<file path="src/rtl/icache_direct_mapped.sv">
// Direct-mapped instruction cache with word-by-word line refill and early restart.
// Optional ICACHE_PERF_EN adds saturating hit/miss/abort counters.
module icache_direct_mapped #(
    parameter int ADDR_WIDTH     = 17,
    parameter int LEN            = 32,
    parameter int NUM_LINES      = 16,
    parameter int INDEX_SIZE     = 4,
    parameter int WORDS_PER_LINE = 4,
    parameter int OFFSET_SIZE    = 2
) (
    input  logic                  clk,
    input  logic                  rst_n,
    input  logic [ADDR_WIDTH-1:0] inst_addr,
    input  logic                  inst_fetch_enabled,
    input  logic                  invalidate,
    output logic [LEN-1:0]        instruction,
    output logic [1:0]            inst_fetch_status,
    input  logic [LEN-1:0]        mem_data,
    input  logic [1:0]            mem_status,
    output logic [ADDR_WIDTH-1:0] mem_vis_addr,
    output logic [1:0]            mem_vis_signal
`ifdef ICACHE_PERF_EN
    ,
    output logic [31:0]           hit_count,
    output logic [31:0]           miss_count,
    output logic [31:0]           abort_count
`endif
);

    localparam int TAG_W = ADDR_WIDTH - INDEX_SIZE - OFFSET_SIZE - 2;
    localparam logic [OFFSET_SIZE-1:0] LAST_WORD = OFFSET_SIZE'(WORDS_PER_LINE - 1);

    localparam logic [1:0] I_CACHE_RESTING = 2'd0;
    localparam logic [1:0] I_CACHE_WORKING = 2'd1;
    localparam logic [1:0] I_CACHE_STALL   = 2'd2;
    localparam logic [1:0] IF_FINISHED     = 2'd3;
    localparam logic [1:0] MEM_RESTING     = 2'd0;
    localparam logic [1:0] MEM_NOP         = 2'd0;
    localparam logic [1:0] MEM_READ        = 2'd1;

    typedef enum logic [1:0] {IDLE, REQ, WAIT} state_e;

    state_e                 state;
    logic [NUM_LINES-1:0]   valid;
    logic [TAG_W-1:0]       tag_mem  [NUM_LINES];
    logic [LEN-1:0]         data_mem [NUM_LINES][WORDS_PER_LINE];

    logic [TAG_W-1:0]       req_tag;
    logic [INDEX_SIZE-1:0]  req_idx;
    logic [OFFSET_SIZE-1:0] req_off;
    logic [OFFSET_SIZE-1:0] cnt;
    logic                   delivered;
    logic                   inv_seen;

    logic [OFFSET_SIZE-1:0] f_off;
    logic [INDEX_SIZE-1:0]  f_idx;
    logic [TAG_W-1:0]       f_tag;
    logic                   unused_addr_bits;

    assign f_off = inst_addr[OFFSET_SIZE+1:2];
    assign f_idx = inst_addr[OFFSET_SIZE+2 +: INDEX_SIZE];
    assign f_tag = inst_addr[ADDR_WIDTH-1 -: TAG_W];
    assign unused_addr_bits = ^inst_addr[1:0];

    logic lookup_ok, idle_hit, idle_miss;
    logic bg_req, bg_match, bg_hit, bg_now, bg_hold, bg_abort;

    // No lookup in the IF_FINISHED cycle, so a still-held request is not served twice.
    // Fetches during a background refill: hit on written words, wait on pending ones, abort otherwise.
    always_comb begin
        lookup_ok = inst_fetch_enabled && (inst_fetch_status != IF_FINISHED);
        idle_hit  = (state == IDLE) && lookup_ok && valid[f_idx] && (tag_mem[f_idx] == f_tag) && !invalidate;
        idle_miss = (state == IDLE) && lookup_ok && !idle_hit;
        bg_req    = (state != IDLE) && delivered && lookup_ok;
        bg_match  = (f_tag == req_tag) && (f_idx == req_idx) && !inv_seen && !invalidate;
        bg_hit    = bg_req && bg_match && (f_off < cnt);
        bg_now    = bg_req && bg_match && (state == WAIT) && (f_off == cnt);
        bg_hold   = bg_req && bg_match && ((state == REQ) ? (f_off >= cnt) : (f_off > cnt));
        bg_abort  = bg_req && !bg_match && !((state == WAIT) && (cnt == LAST_WORD));
    end

    always_ff @(posedge clk) begin
        if (state == WAIT) begin
            data_mem[req_idx][cnt] <= mem_data;
            if (cnt == LAST_WORD) tag_mem[req_idx] <= req_tag;
        end
    end

    always_ff @(posedge clk or negedge rst_n) begin
        if (!rst_n) begin
            state             <= IDLE;
            valid             <= '0;
            instruction       <= '0;
            mem_vis_addr      <= '0;
            mem_vis_signal    <= MEM_NOP;
            inst_fetch_status <= I_CACHE_RESTING;
            req_tag           <= '0;
            req_idx           <= '0;
            req_off           <= '0;
            cnt               <= '0;
            delivered         <= 1'b0;
            inv_seen          <= 1'b0;
        end else begin
            case (state)
                IDLE: begin
                    mem_vis_signal <= MEM_NOP;
                    if (idle_hit) begin
                        instruction       <= data_mem[f_idx][f_off];
                        inst_fetch_status <= IF_FINISHED;
                    end else if (idle_miss) begin
                        req_tag           <= f_tag;
                        req_idx           <= f_idx;
                        req_off           <= f_off;
                        cnt               <= '0;
                        delivered         <= 1'b0;
                        inv_seen          <= 1'b0;
                        valid[f_idx]      <= 1'b0;
                        inst_fetch_status <= I_CACHE_WORKING;
                        state             <= REQ;
                    end else begin
                        inst_fetch_status <= I_CACHE_RESTING;
                    end
                end
                REQ: begin
                    if (bg_abort) begin
                        mem_vis_signal    <= MEM_NOP;
                        inst_fetch_status <= I_CACHE_WORKING;
                        state             <= IDLE;
                    end else if (mem_status == MEM_RESTING) begin
                        mem_vis_signal    <= MEM_READ;
                        mem_vis_addr      <= {req_tag, req_idx, cnt, 2'b00};
                        inst_fetch_status <= I_CACHE_WORKING;
                        state             <= WAIT;
                    end else begin
                        mem_vis_signal    <= MEM_NOP;
                        inst_fetch_status <= (delivered && !bg_hold) ? I_CACHE_WORKING : I_CACHE_STALL;
                    end
                    if (bg_hit) begin
                        instruction       <= data_mem[req_idx][f_off];
                        inst_fetch_status <= IF_FINISHED;
                    end
                    if (bg_hold) begin
                        req_off   <= f_off;
                        delivered <= 1'b0;
                    end
                    if (invalidate) inv_seen <= 1'b1;
                end
                WAIT: begin
                    mem_vis_signal <= MEM_NOP;
                    if (!delivered && (cnt == req_off)) begin
                        instruction       <= mem_data;
                        inst_fetch_status <= IF_FINISHED;
                        delivered         <= 1'b1;
                    end else begin
                        inst_fetch_status <= (cnt == LAST_WORD) ? I_CACHE_RESTING : I_CACHE_WORKING;
                    end
                    if (bg_hit) begin
                        instruction       <= data_mem[req_idx][f_off];
                        inst_fetch_status <= IF_FINISHED;
                    end
                    if (bg_now) begin
                        instruction       <= mem_data;
                        inst_fetch_status <= IF_FINISHED;
                    end
                    if (bg_hold) begin
                        req_off   <= f_off;
                        delivered <= 1'b0;
                    end
                    if (bg_abort) begin
                        inst_fetch_status <= I_CACHE_WORKING;
                        state             <= IDLE;
                    end else if (cnt == LAST_WORD) begin
                        valid[req_idx] <= !inv_seen && !invalidate;
                        state          <= IDLE;
                    end else begin
                        cnt   <= cnt + 1'b1;
                        state <= REQ;
                    end
                    if (invalidate) inv_seen <= 1'b1;
                end
                default: state <= IDLE;
            endcase
            if (invalidate) valid <= '0;
        end
    end

`ifdef ICACHE_PERF_EN
    logic hit_ev, miss_ev, abort_ev;
    assign hit_ev   = idle_hit || bg_hit || bg_now;
    assign miss_ev  = idle_miss;
    assign abort_ev = bg_abort;

    // A lookup on the same edge as invalidate is counted after the clear.
    function automatic logic [31:0] bump(input logic [31:0] c, input logic ev, input logic clr);
        if (clr) return {31'b0, ev};
        return (ev && (c != '1)) ? c + 32'd1 : c;
    endfunction

    always_ff @(posedge clk or negedge rst_n) begin
        if (!rst_n) begin
            hit_count   <= '0;
            miss_count  <= '0;
            abort_count <= '0;
        end else begin
            hit_count   <= bump(hit_count, hit_ev, invalidate);
            miss_count  <= bump(miss_count, miss_ev, invalidate);
            abort_count <= bump(abort_count, abort_ev, invalidate);
        end
    end
`endif

endmodule
</file>
<file path="config.mk">
export PLATFORM = ihp-sg13g2
export DESIGN_NAME = icache_direct_mapped
export DESIGN_NICKNAME = d
export VERILOG_FILES = /design/src/rtl/icache_direct_mapped.sv
export SDC_FILE = /design/constraint.sdc
export NUM_CORES = 2
export LEC_CHECK = 0
export ABC_AREA = 1
export ABC_CLOCK_PERIOD_IN_PS = 2350
export BUFFER_PORTS_ARGS = -buffer_cell sg13g2_buf_4
export CAP_MARGIN = 20
export CORE_ASPECT_RATIO = 0.7
export CORE_MARGIN = 20
export CORE_UTILIZATION = 54
export CTS_CLUSTER_SIZE = 6
export DETAILED_ROUTE_END_ITERATION = 8
export PLACE_DENSITY = 0.79
export SLEW_MARGIN = 0
export SYNTH_ARGS = -nofsm -noshare
export SYNTH_HDL_FRONTEND = slang
export SYNTH_SLANG_ARGS = --single-unit
export TNS_END_PERCENT = 5
</file>
<file path="constraint.sdc">
create_clock -name clk -period 2.35 [get_ports clk]
set_clock_uncertainty 0.15 [all_clocks]
set_input_delay 0.235 -clock clk [delete_from_list [all_inputs] [get_ports clk]]
set_output_delay 0.235 -clock clk [all_outputs]
set_load 0.1 [all_outputs]
</file>
==> flow_metrics.py <==
metrics = {
    "layout": {
        "final_area_um2": 264000,
        "syn_to_final_growth_pct": 24.4,
        "multiInputGateArea_um2": 82800,
        "final_nets": 17150,
        "fillers": 17823,
        "regArea_um2": 112000,
        "fin_util_pct": 67.7,
        "drive_gt1_share_pct": 11.9,
    },
    "min_path": {
        "hp-class": "flop to flop",
    },
    "place": {
        "post-place-ws_ps": -196,
        "place.gp.congestion": 0.585,
        "buffer_ports.inserted": 102,
        "dp_hpwl_mm": 500,
        "placed_area_um2": 243000,
    },
    "die": {
        "num_rows": 138,
        "coreArea_um2": 391000,
        "die_h_um": 565,
        "io_pins": 108,
        "taps": 0,
        "dieArea_um2": 446000,
        "die_w_um": 790,
        "start_util_pct": 54.4,
    },
    "worst_setup_path": {
        "path_class": "flop to flop",
        "crit_path_end_kind": "flop",
        "path_cells": "inv_1 > nor2_1 > buf_8 > buf_4 > buf_4 > buf_2 > buf_4 > a22oi_1 > nand2_1 > a22oi_1 > a21oi_2 > nor4_1 > o21ai_1 > nand2_1 > nand2_1",
        "start_kind": "flop",
        "worstPathArrival_ps": 2470,
        "crit_family": "buffers and inverters",
        "slowest_stage": "dfrbpq_2",
        "crit_buf_inv": 6,
        "max_stage_delay_ps": 250,
        "worst-path-max-fanout": 8,
        "cp.required_ps": 2520,
    },
    "clock_tree": {
        "clk_latency_ps": 450,
        "clk_path_buf_depth": 4,
        "cts_max_level": 6,
        "cts_tree": "done",
        "root_buffer": "buf_16",
        "clk_pin_slew_ps": 20,
        "cts.sinks": 2279,
        "cts_made_buffers": 453,
    },
    "synthesis": {
        "syn_area_per_cell_um2": 16.2,
        "syn_area_um2": 213000,
        "ys_types": 35,
        "synthCells": 13088,
        "synth_top_flop_cell": "dfrbpq_1",
        "yosysWarnings": 1,
        "yosysSeqAreaShare_pct": 52.5,
        "ys_ff_latch": 2279,
    },
    "global_route": {
        "grt.total_usage_pct": 17.9,
        "antenna_found_initial": 5,
        "grt_pass1_vias": 111421,
        "grt_pass1_wl_mm": 920,
        "overflow": 0,
        "grt_max_degree": 9,
    },
    "timing": {
        "finalCriticalPeriod_ps": 2310,
        "setup_viol": 0,
        "relSlewSlack_pct": 81.3,
        "worst_slack_ps": 42.7,
        "finalHoldViolations": 0,
        "max_freq_ghz": 0.433,
        "rsz0062_at_grt": "yes",
        "period_share_pct": 98.2,
        "finalSetupTns_ps": 0,
        "worst_pin_slew_ps": 469,
        "drv_fanout": 2,
        "finalMaxSlewViolations": 0,
    },
    "power_and_ir_drop": {
        "vdd_drop_max_uv": 22500,
        "power_leakage_nw": 10200,
        "cellPowerDensity_nw_per_um2": 492,
    },
    "detailed_routing": {
        "wl_per_cell_um": 38.0,
        "via_per_inst": 6.93,
        "drt_first_pass_iters": 5,
        "num_vias": 118537,
        "drt_wl_total_mm": 650,
        "drc": 0,
        "antenna_left": 0,
        "detail_route.iter0.violations": 12485,
    },
    "status": {
        "violations": "fanout limit",
        "status": "finished, violations left",
    },
    "job": {
        "cap_violations": 0,
    },
}
==> synthesized netlist by cell type, types with 85 or more instances <==
master	n	area share, %
nand2_1	3079	11
a22oi_1	2293	12
dfrbpq_1	2279	53
o21ai_1	2266	9.7
a21oi_1	731	3.1
buf_4	518	3.5
buf_2	478	2.0
buf_1	356	1.2
nor2_1	302	1.0
nand3_1	116	0.50
a21o_1	103	0.62
buf_8	96	1.1
inv_1	89	0.23
nand2_2	85	0.44
==> worst register-to-register path, stage delays in order (launching register included) <==
cell and delay (ps):
dfrbpq_2 250, inv_1 80, nor2_1 110, buf_8 140
buf_4 180, buf_4 120, buf_2 160, buf_4 170
a22oi_1 70, nand2_1 80, a22oi_1 90, a21oi_2 130
nor4_1 90, o21ai_1 180, nand2_1 120, nand2_1 70
==> logic make-up (layout without fill, tap and decap cells) <==
| kind of cell | after synthesis | after routing | share of synthesized area (%) |
|---|---|---|---|
| compound gates | 5396 | 5396 | 25.1 |
| buf+inv | 1569 | 3386 | 8.58 |
| xor+xnor | 10 | 10 | 0.0683 |
| flops | 2279 | 2279 | 52.5 |
| other cells | 2 | 2204 | 0.00683 |
| simple gates | 3832 | 3832 | 13.7 |
==> cell usage in the layout, fill, tap and decap left out, drive strengths merged, types with 2 or more instances in the layout <==
cell         count
a21o           103
a21oi          734
a22oi         2293
and2             3
antennanp        9
buf           3236
dfrbpq        2279
dlygate4sd2      2
dlygate4sd3     46
inv            102
nand2         3164
nand2b          48
nand3          116
nand3b           3
nand4           39
nor2           352
nor2b           18
nor3            71
nor4            15
o21ai         2266
or4              2
tiehi         2192
tielo            3
xnor2            5
xor2             5
==> path summary, 6_finish.rpt <==
kind                               start               end  slack (ps)  cells past startpoint
min reg2reg                tag_mem[1][4]     tag_mem[1][4]         140                      2
max reg2reg                   req_idx[0]   instruction[23]          40                     15
min                        tag_mem[1][4]     tag_mem[1][4]         140                      2
min in group asynchronous          rst_n   instruction[10]         300                      2
max in group asynchronous          rst_n  mem_vis_addr[15]        1150                      4
max                           req_idx[0]   instruction[23]          40                     15
==> sequential cells by signal, summed over array words and instances, names as in the netlist <==
name	count
inst_fetch_status	2
mem_vis_addr	15
req_idx	4
inv_seen	1
valid	16
instruction	32
cnt	2
mem_vis_signal	1
req_tag	9
req_off	2
state	2
tag_mem	144
delivered	1
data_mem	2048
==> what timing repair did <==
item	CTS	global route
hold buffers	48	0
resized for setup	9	50
setup buffers	0	6
hold endpoints to repair	194	0
pin swaps	2	10
endpoints found under the setup margin	17	135
==> metrics by stage <==
stage / hold slack (ps) / total power [mW] / cells
after floorplan: 117 / 74.5 / 15281
after global placement: 126 / 86.1 / 16578
after detailed placement: 130 / 87.0 / 16586
after CTS: 3.65 / 128 / 17092
after global routing: 44.8 / 133 / 17098
final: 139 / 130 / 17107
==> where the power goes <==
group,total [mW],internal [mW],switching (mW)
combinational,31.1,11.4,19.7
sequential,57.5,54.5,3.02
clock,41.6,28.2,13.4
==> final cells by class <==
type                            instances  area share, %
Antenna cell                            9         0.0185
Tie cell                             2195           6.02
Multi-Input combinational cell       9238           31.3
Sequential cell                      2279           42.2
Timing Repair Buffer                 2827           12.4
Clock inverter                          1        0.00206
Inverter                              101          0.237
Clock buffer                          457           7.84
==> per-layer routing <==
metal	GRT usage [%]	share of wire, %	vias up	wire (um)
Metal1	-	-	54341	-
Metal5	1.17	2.6	-	16600
Metal4	2.06	11	811	68300
Metal3	32.0	48	9046	313000
Metal2	36.5	39	54339	252000
No activity file was read; power rests on OpenSTA's default activity.
